File: config.mk
export PLATFORM = asap7
export DESIGN_NAME = seq_bit_serializer_flat
export DESIGN_NICKNAME = d
export VERILOG_FILES = /design/src/rtl/seq_bit_serializer_if.sv /design/src/rtl/seq_bit_serializer.sv /design/src/flat_wrapper.sv
export SDC_FILE = /design/constraint.sdc
export NUM_CORES = 1
export LEC_CHECK = 0
export ABC_CLOCK_PERIOD_IN_PS = 390
export BUFFER_PORTS_ARGS = -buffer_cell BUFx2_ASAP7_75t_R
export CORE_MARGIN = 2
export CORE_UTILIZATION = 64
export CORNER = BC
export CTS_BUF_LIST = BUFx4_ASAP7_75t_R BUFx8_ASAP7_75t_R BUFx16f_ASAP7_75t_R
export CTS_CLUSTER_DIAMETER = 50
export DETAILED_ROUTE_END_ITERATION = 16
export GPL_TIMING_DRIVEN = 0
export MAX_ROUTING_LAYER = M5
export PLACE_DENSITY = 0.95
export SLEW_MARGIN = 10
export SYNTH_ARGS = -nofsm -noshare
export SYNTH_HDL_FRONTEND = slang
export SYNTH_SLANG_ARGS = --single-unit
File: constraint.sdc
# times in ps, capacitances in fF
create_clock -name clk -period 390 [get_ports clk]
set_input_delay 39 -clock clk [delete_from_list [all_inputs] [get_ports clk]]
set_output_delay 39 -clock clk [all_outputs]
set_load 2 [all_outputs]
File: src/rtl/seq_bit_serializer_if.sv
// seq_bit_serializer_if: word handshake in, serial bit stream out
interface seq_bit_serializer_if #(parameter int WIDTH = 12);
    logic [WIDTH-1:0] data_i;
    logic             valid_i;
    logic             ready_o;
    logic             x_o;
    logic             bit_valid_o;
    logic             last_o;
    logic             busy_o;
    modport master (output data_i, valid_i, input ready_o, x_o, bit_valid_o, last_o, busy_o);
    modport slave  (input data_i, valid_i, output ready_o, x_o, bit_valid_o, last_o, busy_o);
endinterface

File: src/rtl/seq_bit_serializer.sv
// seq_bit_serializer: MSB-first word serializer with one-entry holding buffer
module seq_bit_serializer #(
    parameter int   WIDTH    = 12,
    parameter logic IDLE_BIT = 1'b0
) (
    input logic                clk,
    input logic                reset,
    seq_bit_serializer_if.slave bus
);
    localparam int CW = $clog2(WIDTH);
    typedef enum logic {IDLE, SHIFT} state_t;
    state_t            state, state_n;
    logic [WIDTH-1:0]  sreg, sreg_n, hold, hold_n;
    logic              hold_full, hold_full_n;
    logic [CW-1:0]     cnt, cnt_n;
    logic              accept;
    assign bus.ready_o     = ~hold_full;
    assign accept          = bus.valid_i & ~hold_full;
    assign bus.x_o         = (state == SHIFT) ? sreg[WIDTH-1] : IDLE_BIT;
    assign bus.bit_valid_o = state == SHIFT;
    assign bus.last_o      = (state == SHIFT) && (cnt == '0);
    assign bus.busy_o      = (state == SHIFT) | hold_full;
    always_ff @(posedge clk or negedge reset) begin
        if (!reset) begin
            state     <= IDLE;
            sreg      <= '0;
            hold      <= '0;
            hold_full <= 1'b0;
            cnt       <= '0;
        end else begin
            state     <= state_n;
            sreg      <= sreg_n;
            hold      <= hold_n;
            hold_full <= hold_full_n;
            cnt       <= cnt_n;
        end
    end
    // End of word prefers the held word; a same-edge accept is only possible with the hold empty
    always_comb begin
        state_n     = state;
        sreg_n      = sreg;
        hold_n      = hold;
        hold_full_n = hold_full;
        cnt_n       = cnt;
        if (state == IDLE) begin
            if (accept) begin
                sreg_n  = bus.data_i;
                cnt_n   = CW'(WIDTH - 1);
                state_n = SHIFT;
            end
        end else if (cnt == '0) begin
            if (hold_full) begin
                sreg_n      = hold;
                hold_full_n = 1'b0;
                cnt_n       = CW'(WIDTH - 1);
            end else if (accept) begin
                sreg_n = bus.data_i;
                cnt_n  = CW'(WIDTH - 1);
            end else begin
                state_n = IDLE;
            end
        end else begin
            sreg_n = {sreg[WIDTH-2:0], 1'b0};
            cnt_n  = cnt - CW'(1);
            if (accept) begin
                hold_n      = bus.data_i;
                hold_full_n = 1'b1;
            end
        end
    end
endmodule

File: src/flat_wrapper.sv
// flat-port wrapper written by rule: the top's interface ports become plain ports
module seq_bit_serializer_flat 
#(
    parameter int   WIDTH    = 12,
    parameter logic IDLE_BIT = 1'b0
)
  (clk, reset, bus_data_i, bus_valid_i, bus_ready_o, bus_x_o, bus_bit_valid_o, bus_last_o, bus_busy_o);
  seq_bit_serializer_if #(.WIDTH(WIDTH)) bus_i ();
  input logic clk;
  input logic reset;
  input wire logic [$bits(bus_i.data_i)-1:0] bus_data_i;
  input wire logic [$bits(bus_i.valid_i)-1:0] bus_valid_i;
  output wire logic [$bits(bus_i.ready_o)-1:0] bus_ready_o;
  output wire logic [$bits(bus_i.x_o)-1:0] bus_x_o;
  output wire logic [$bits(bus_i.bit_valid_o)-1:0] bus_bit_valid_o;
  output wire logic [$bits(bus_i.last_o)-1:0] bus_last_o;
  output wire logic [$bits(bus_i.busy_o)-1:0] bus_busy_o;
  assign bus_i.data_i = bus_data_i;
  assign bus_i.valid_i = bus_valid_i;
  assign bus_ready_o = bus_i.ready_o;
  assign bus_x_o = bus_i.x_o;
  assign bus_bit_valid_o = bus_i.bit_valid_o;
  assign bus_last_o = bus_i.last_o;
  assign bus_busy_o = bus_i.busy_o;
  seq_bit_serializer #(.WIDTH(WIDTH), .IDLE_BIT(IDLE_BIT)) u_core (.clk(clk), .reset(reset), .bus(bus_i));
endmodule
==> flow_metrics.env, run 1 <==
export IMPL_cts_sinks=30
export IMPL_fin_skew_ps=2.44
export IMPL_synth_top_area_share_pct=40.9
export IMPL_area_growth_pct=17.8
export IMPL_async_flop_share_pct=100
export IMPL_worstPathArrival_ps=180
export IMPL_comb_power_share_pct=47.7
export IMPL_internal_power_uw=440
export IMPL_clockBufferDepth=2
export IMPL_vdd_drop_max_mv=6.43
export IMPL_fin_crit_sh_pct=56.1
export IMPL_vias=2065
export IMPL_clock_latency_ps=41
export IMPL_relSlewSlack_pct=66.5
export IMPL_chipHeight_um=10.6
export IMPL_cts_buffers_inserted=5
export IMPL_ys_types=23
export IMPL_fin_crit_ps=219
export IMPL_grt_overflow=0
export IMPL_ant_nets=0
export IMPL_coreArea_um2=40.6
export IMPL_drt_vias_per_instance=6.86
export IMPL_hold_viol_final=0
export IMPL_gp_congestion=0.588
export IMPL_fin_tns_setup_ps=0
export IMPL_grt_usage_pct=8.20
export IMPL_postCtsSetupRepairBufs=0
export IMPL_wl_um=559
export IMPL_io_pins=20
export IMPL_p_leak_nw=17.5
export IMPL_cts_tree="done"
export IMPL_antennaDiodeCount=0
export IMPL_endpoint_kind="output pin"
export IMPL_rsz0062_at_grt="no"
export IMPL_seqPwrFrac_pct=37.3
export IMPL_yosysSeqAreaShare_pct=40.9
export IMPL_post_cts_resized=0
export IMPL_wl_per_cell_um=1.86
export IMPL_drc=0
export IMPL_ys_flop_type="DFFASRHQNx1"
export IMPL_clock_power_share_pct=15.0
export IMPL_fin_util_pct=80.8
export IMPL_worstPathMaxFanout=10
export IMPL_drt_iter0_drc=74
export IMPL_fill_cells=191
export IMPL_use_m4_pct=1.80
export IMPL_cts_hold_fix_buffers=0
export IMPL_setup_violations=0
export IMPL_clock_fmax_mhz=4570
export IMPL_rows=23
export IMPL_switching_share_pct=37.4
export IMPL_nets=269
export IMPL_grt_pass1_vias=1910
export IMPL_dp_hpwl_um=395
export IMPL_power_density_nw_per_um2=21400
export IMPL_die_w_um=10.6
export IMPL_grt_max_degree=31
export IMPL_drive_gt1_share_pct=30.2
export IMPL_drt_pass1_iter_count=2
export IMPL_slew_violations=0
export IMPL_grt_use_m3_pct=13.0
export IMPL_ys_ff_latch=30
export IMPL_outcome="finished, final reports clean"
export IMPL_switchingPower_uw=262
export IMPL_synth_area_leaders="DFFASRHQNx1, AO21x1, NAND2x1"
export IMPL_synthTopCellsByCount="AO21x1, NAND2x1, DFFASRHQNx1"
export IMPL_synth_area_leader_cell="DFFASRHQNx1"
export IMPL_startpoint_type="flop"
export IMPL_busiest_layer="M2"
export IMPL_htreeDepth=2
export IMPL_grt_use_m2_pct=13.5
export IMPL_critPathKind="flop to output pin"
export IMPL_root_buffer="BUFx4"
export IMPL_synth_warnings=1
export IMPL_clkTransAtPathRegs_ps=14
export IMPL_die_area_um2=112
export IMPL_port_buffer_count=18
export IMPL_yosys_cell_count_top_type="AO21x1"
export IMPL_syn_area_per_cell_um2=0.139
export IMPL_tightestPinTransition_ps=107
export IMPL_critPathRequiredTime_ps=351
export IMPL_synth_cells=200
export IMPL_start_util_pct=68.6
export IMPL_worstHoldPathType="input pin to asynchronous set/reset pin"
export IMPL_maxCapViolCount=0
export IMPL_syn_cell_area_um2=27.8
export IMPL_grt_pass1_wl_um=899
## flip-flops by register name, indices dropped and copies added (netlist names)
register and cells:
u_core.bus.bit_valid_o 1, u_core.cnt 4, u_core.hold 12, u_core.hold_full 1
u_core.sreg 12
## worst max-delay path: stages, from the launching register on
cell         delay, ps
DFFASRHQNx1         46
BUFx2               26
BUFx2               34
NOR2x1              14
BUFx2               18
## cell usage in the layout, fill, tap and decap left out
master	n
BUFx2	28
AOI22x1	2
INVx1	6
NAND2x1	31
DFFASRHQNx1	30
BUFx12f	1
AND3x1	2
AND4x1	1
AO32x1	2
BUFx8	3
BUFx3	1
OR2x2	1
BUFx4	5
OA21x2	16
BUFx4f	1
BUFx6f	6
AND2x2	2
OR3x1	2
AO21x1	36
OAI21x1	10
AOI21x1	12
NOR2x1	14
XNOR2x2	1
OA211x2	12
TIEHIx1	30
## cell families (layout without fill, tap and decap cells)
logic type      count (synthesis)  after routing  share of synthesized area (%)
buf+inv                        25             51                           8.38
flops                          30             30                           40.9
simple gates                   53             53                           16.7
compound gates                 90             90                           33.3
other cells                     1             30                          0.157
xor+xnor                        1              1                          0.576
## path summary, 6_finish.rpt
path	startpoint	end	slack, ps	depth (start not counted)
worst max-delay path	u_core.bus.bit_valid_o	bus_x_o	171	4
worst max register to register	u_core.cnt[1]	u_core.hold[9]	196	7
worst min register to register	u_core.hold[7]	u_core.hold[7]	49	2
max in group asynchronous	reset	u_core.hold[7]	353	1
worst min-delay path	reset	u_core.sreg[7]	10	1
min in group clk	bus_data_i[3]	u_core.hold[3]	14	2
## power by group through the flow
stage / Combinational, mW / Sequential (mW) / Clock (mW)
final: 0.335 / 0.262 / 0.105
after global routing: 0.349 / 0.265 / 0.110
after CTS: 0.334 / 0.262 / 0.106
after detailed placement: 0.333 / 0.265 / 0
after global placement: 0.328 / 0.263 / 0
after floorplan: 0.293 / 0.258 / 0
## metrics by stage
stage / area (um^2) / hold slack [ps] / instances / total power [mW] / setup WS, ps
2_1_floorplan: 29.1 / 22.1 / 229 / 0.551 / 212
3_3_place_gp: 31.8 / 47.9 / 293 / 0.591 / 204
3_5_place_dp: 31.8 / 48.2 / 293 / 0.597 / 202
4_1_cts: 32.8 / 13.5 / 301 / 0.701 / 170
5_1_grt: 32.8 / 12.3 / 301 / 0.723 / 165
6_report: 32.8 / 10.2 / 301 / 0.702 / 171
## routing by layer
| metal | wire length (um) | share of wire, % |
|---|---|---|
| M5 | 20 | 3.6 |
| M2 | 205 | 37 |
| M4 | 52 | 9.3 |
| M3 | 280 | 50 |
| M6 | 0 | 0 |
| M7 | 0 | 0 |
## final cells by class
class / instances / area [um^2] / share of cell area, %
repair buffers: 18 / 1.31 / 4.00
tie cells: 30 / 1.31 / 4.00
flip-flops and latches: 30 / 11.4 / 34.7
multi-input cells: 144 / 14.1 / 43.0
clock buffers: 8 / 1.04 / 3.16
inverters: 6 / 0.262 / 0.800
well taps: 46 / 1.34 / 4.09
plain buffers: 19 / 2.07 / 6.31
Note: power is estimated with default switching activity, not from simulation.
==> run 2: changes to the inputs <==
- ABC_CLOCK_PERIOD_IN_PS: 390 -> 200
- CORE_UTILIZATION: 64 -> 54
- PLACE_DENSITY: 0.95 -> 0.86
- clock period: 390 -> 200 ps (I/O delays scaled with it)
==> flow_metrics.env, run 2 (synthesis gave the netlist of run 1 again) <==
export IMPL_outcome="finished, final reports clean"
export IMPL_grt_usage_pct=7.54
export IMPL_area_growth_pct=22.6
export IMPL_drc=0
export IMPL_reg2reg_depth=7
export IMPL_maxCapViolCount=0
export IMPL_critPathRequiredTime_ps=180
export IMPL_multi_input_area_um2=14.1
export IMPL_worstHoldPathType="input pin to asynchronous set/reset pin"
export IMPL_critPathTopFamily="flip-flops"
export IMPL_drive_gt1_share_pct=34.3
export IMPL_clock_fmax_mhz=5130
export IMPL_chipHeight_um=11.2
export IMPL_drt_vias_per_instance=6.47
export IMPL_startpoint_type="flop"
export IMPL_hold_viol_final=0
export IMPL_mostFrequentLayoutCells="BUFx2, AO21x1, NAND2x1, DFFASRHQNx1, TIEHIx1"
export IMPL_clock_latency_ps=41
export IMPL_rsz0062_at_grt="no"
export IMPL_cts_sinks=30
export IMPL_final_cells=321
export IMPL_fill_cells=251
export IMPL_grt_pass1_vias=1905
export IMPL_dp_hpwl_um=400
export IMPL_grt_pass1_wl_um=924
export IMPL_placed_cells=297
export IMPL_wl_um=571
export IMPL_power_density_nw_per_um2=40800
export IMPL_tightestPinTransition_ps=104
export IMPL_gp_congestion=0.608
export IMPL_wl_m4_um=52
export IMPL_drt_m2_wl_um=211
export IMPL_ant_nets=0
export IMPL_io_pins=20
export IMPL_slew_violations=0
export IMPL_setup_violations=0
export IMPL_fin_crit_sh_pct=97.6
export IMPL_drt_iter0_drc=35
export IMPL_endpoint_kind="output pin"
export IMPL_critPathBufInv=2
export IMPL_fin_tns_setup_ps=0
export IMPL_port_buffer_count=18
export IMPL_cts_buffers_inserted=5
export IMPL_grt_overflow=0
export IMPL_p_leak_nw=18.3
export IMPL_slowest_delay_ps=55
export IMPL_layout_commonest_cell="BUFx2"
export IMPL_reg_largest_list="u_core.hold: 12 flops, u_core.sreg: 12 flops, u_core.cnt: 4 flops"
export IMPL_die_area_um2=125
export IMPL_critPathKind="flop to output pin"
export IMPL_coreArea_um2=47.7
export IMPL_vias=2077
export IMPL_fin_crit_ps=195
export IMPL_wl_per_cell_um=1.78
export IMPL_die_w_um=11.2
export IMPL_antennaDiodeCount=0
export IMPL_start_util_pct=58.3
export IMPL_crit_cells=4
export IMPL_regArea_um2=11.4
export IMPL_grt_max_degree=31
export IMPL_worstPathArrival_ps=175
export IMPL_worstPathMaxFanout=6
export IMPL_vdd_drop_max_mv=6.99
export IMPL_htreeDepth=2
export IMPL_highest_layer="M5"
export IMPL_clockBufferDepth=2
export IMPL_cp_cell_sequence="AND4x1 -> BUFx6f -> AND2x2 -> BUFx2"
export IMPL_slowest_stage="DFFASRHQNx1"
export IMPL_nets=285
export IMPL_clkTransAtPathRegs_ps=15
export IMPL_wl_m3_um=284
export IMPL_rows=25
export IMPL_cts_tree="done"
export IMPL_drt_pass1_iter_count=3
export IMPL_fin_skew_ps=1.84
export IMPL_relSlewSlack_pct=67.6
export IMPL_root_buffer="BUFx4"
-- run 2: layout make-up --
type | instances | area share (%)
Clock buffer | 8 | 3.03
Inverter | 6 | 0.769
Tie cell | 30 | 3.84
Timing Repair Buffer | 34 | 7.39
Buffer | 19 | 6.11
Sequential cell | 30 | 33.3
Multi-Input combinational cell | 144 | 41.3
Tap cell | 50 | 4.27
-- run 2: repair_timing --
item                                   in CTS  in global routing
setup buffers                               0                  3
endpoints found under the hold margin      42                  0
setup endpoints to repair                   0                  3
resized for setup                           0                  1
hold buffers                               13                  0
-- run 2: worst paths after layout --
kind,start,end,slack (ps)
min,reset,u_core.cnt[1],3
max in group asynchronous,reset,u_core.hold_full,171
min reg2reg,u_core.cnt[1],u_core.cnt[1],49
max reg2reg,u_core.cnt[1],u_core.hold[9],10
min in group clk,bus_data_i[8],u_core.hold[8],6
max,u_core.cnt[1],bus_last_o,5
-- run 2: metal layers --
metal	up-vias	global-route usage, %
M1	797	-
M6	0	-
M2	1140	12.8
M4	18	1.61
M3	122	11.5
M7	-	-
M5	0	2.25
-- run 2: power breakdown --
part / switching, mW / internal, mW
clock network: 0.0802 / 0.127
registers: 0.120 / 0.390
logic: 0.317 / 0.360
-- run 2: stage by stage --
stage | hold slack (ps) | power, mW | cell area [um^2] | util, % | setup WS (ps)
2_1_floorplan | 3.10 | 1.08 | 29.1 | - | 22.4
3_3_place_gp | 38.7 | 1.16 | 31.9 | 66.7 | 15.0
3_5_place_dp | 38.6 | 1.16 | 31.9 | 66.7 | 13.6
4_1_cts | 6.01 | 1.37 | 33.9 | 70.9 | 0.399
5_1_grt | 5.55 | 1.43 | 34.1 | 71.5 | 0.262
6_report | 2.50 | 1.39 | 34.1 | 71.5 | 4.88
==> run 3: changes to the inputs <==
- CORE_ASPECT_RATIO: not set -> 1.4
- SKIP_CTS_REPAIR_TIMING: not set -> 1
==> flow_metrics.env, run 3 (synthesis gave the netlist of run 1 again) <==
export IMPL_grt_pass1_wl_um=918
export IMPL_grt_usage_pct=7.51
export IMPL_grt_max_degree=31
export IMPL_root_buffer="BUFx4"
export IMPL_clock_latency_ps=40
export IMPL_reg_largest_list="u_core.hold: 12 flops, u_core.sreg: 12 flops, u_core.cnt: 4 flops"
export IMPL_slew_violations=0
export IMPL_power_density_nw_per_um2=39600
export IMPL_drt_iter0_drc=34
export IMPL_grt_overflow=0
export IMPL_fin_crit_sh_pct=97.8
export IMPL_gp_congestion=0.550
export IMPL_tightestPinTransition_ps=99.0
export IMPL_critPathRequiredTime_ps=180
export IMPL_hold_viol_final=0
export IMPL_dp_hpwl_um=407
export IMPL_io_pins=20
export IMPL_fin_crit_ps=196
export IMPL_cp_startpoint="u_core.cnt[1]"
export IMPL_reg2reg_depth=7
export IMPL_layout_commonest_cell="BUFx2"
export IMPL_worstPathArrival_ps=176
export IMPL_ant_nets=0
export IMPL_fin_util_pct=70.0
export IMPL_timing_rr_end="u_core.hold[6]"
export IMPL_maxCapViolCount=0
export IMPL_rsz0062_at_grt="no"
export IMPL_relSlewSlack_pct=69.1
export IMPL_chipHeight_um=12.5
export IMPL_port_buffer_count=18
export IMPL_outcome="finished, final reports clean"
export IMPL_coreArea_um2=48.6
export IMPL_nets=282
export IMPL_startpoint_type="flop"
export IMPL_clockBufferDepth=2
export IMPL_htreeDepth=2
export IMPL_cts_sinks=30
export IMPL_drc=0
export IMPL_endpoint_kind="output pin"
export IMPL_fin_tns_setup_ps=0
export IMPL_clock_fmax_mhz=5110
export IMPL_mostFrequentLayoutCells="BUFx2, AO21x1, NAND2x1, DFFASRHQNx1, TIEHIx1"
export IMPL_start_util_pct=57.3
export IMPL_vias=2094
export IMPL_rows=30
export IMPL_reg2reg_slack_ps=9
export IMPL_grt_pass1_vias=1850
export IMPL_crit_path_end="bus_last_o"
export IMPL_wl_um=579
export IMPL_clkTransAtPathRegs_ps=15
export IMPL_drt_pass1_iter_count=2
export IMPL_p_leak_nw=17.9
export IMPL_antennaDiodeCount=0
export IMPL_vdd_drop_max_mv=6.88
export IMPL_cts_tree="done"
export IMPL_wl_per_cell_um=1.77
export IMPL_area_growth_pct=22.1
export IMPL_die_area_um2=126
export IMPL_setup_violations=0
export IMPL_critPathKind="flop to output pin"
export IMPL_drive_gt1_share_pct=33.6
export IMPL_crit_reg2reg_launch="u_core.cnt[1]"
export IMPL_fin_skew_ps=1.86
export IMPL_die_w_um=10.1
export IMPL_worstHoldPathType="input pin to asynchronous set/reset pin"
export IMPL_drt_vias_per_instance=6.38
export IMPL_cts_buffers_inserted=5
export IMPL_worstPathMaxFanout=6
==> run 3: through the flow <==
step	hold WS, ps	total power, mW	cells	setup WS, ps	instance area, um^2
2_1_floorplan	3.10	1.08	229	22.4	29.1
3_3_place_gp	38.6	1.16	307	15.3	32.2
3_5_place_dp	38.7	1.17	307	13.8	32.2
4_1_cts	-5.11	1.34	315	1.13	33.0
5_1_grt	6.14	1.39	328	0.267	34.0
6_report	5.00	1.35	328	4.39	34.0
==> run 3: area by class of cell <==
type                       instances  area (um^2)
buffer                            19         2.08
clock buffer                       7        0.787
clock inverter                     1       0.0583
fill                             287         14.6
inverter                           6        0.262
multi-input combinational        144         14.1
sequential                        30         11.4
tap                               60         1.75
tie                               30         1.31
timing repair buffer              31         2.26
==> run 3: worst min path at each step <==
stage | from | end | slack, ps
after CTS | bus_data_i[9] | u_core.hold[9] | -5
after floorplan | reset | u_core.bus.bit_valid_o | 3
after detailed placement | bus_data_i[2] | u_core.hold[2] | 39
final | reset | u_core.hold[1] | 5
after global placement | bus_data_i[5] | u_core.hold[5] | 39
after global routing | reset | u_core.hold_full | 6
==> run 3: worst max-delay path, stage by stage, from the launching register on <==
cell and delay [ps]:
DFFASRHQNx1 55, AND4x1 28, BUFx6f 16, AND2x2 18
BUFx2 16
==> run 3: metal layers <==
layer,GRT usage [%],share of wire [%],vias to the layer above,wire length (um)
M4,1.83,9.2,16,53
M6,-,0,0,0
M1,-,-,791,-
M5,2.03,3.6,0,21
M2,11.6,34,1166,198
M3,12.4,53,121,306
M7,-,0,-,0
==> run 3: where the power goes <==
part | internal [mW] | switching (mW) | leakage [nW] | total, mW
clock network | 0.0953 | 0.0784 | 0.641 | 0.174
registers | 0.390 | 0.121 | 3.57 | 0.511
logic | 0.346 | 0.315 | 13.7 | 0.662
total | 0.831 | 0.515 | 17.9 | 1.35
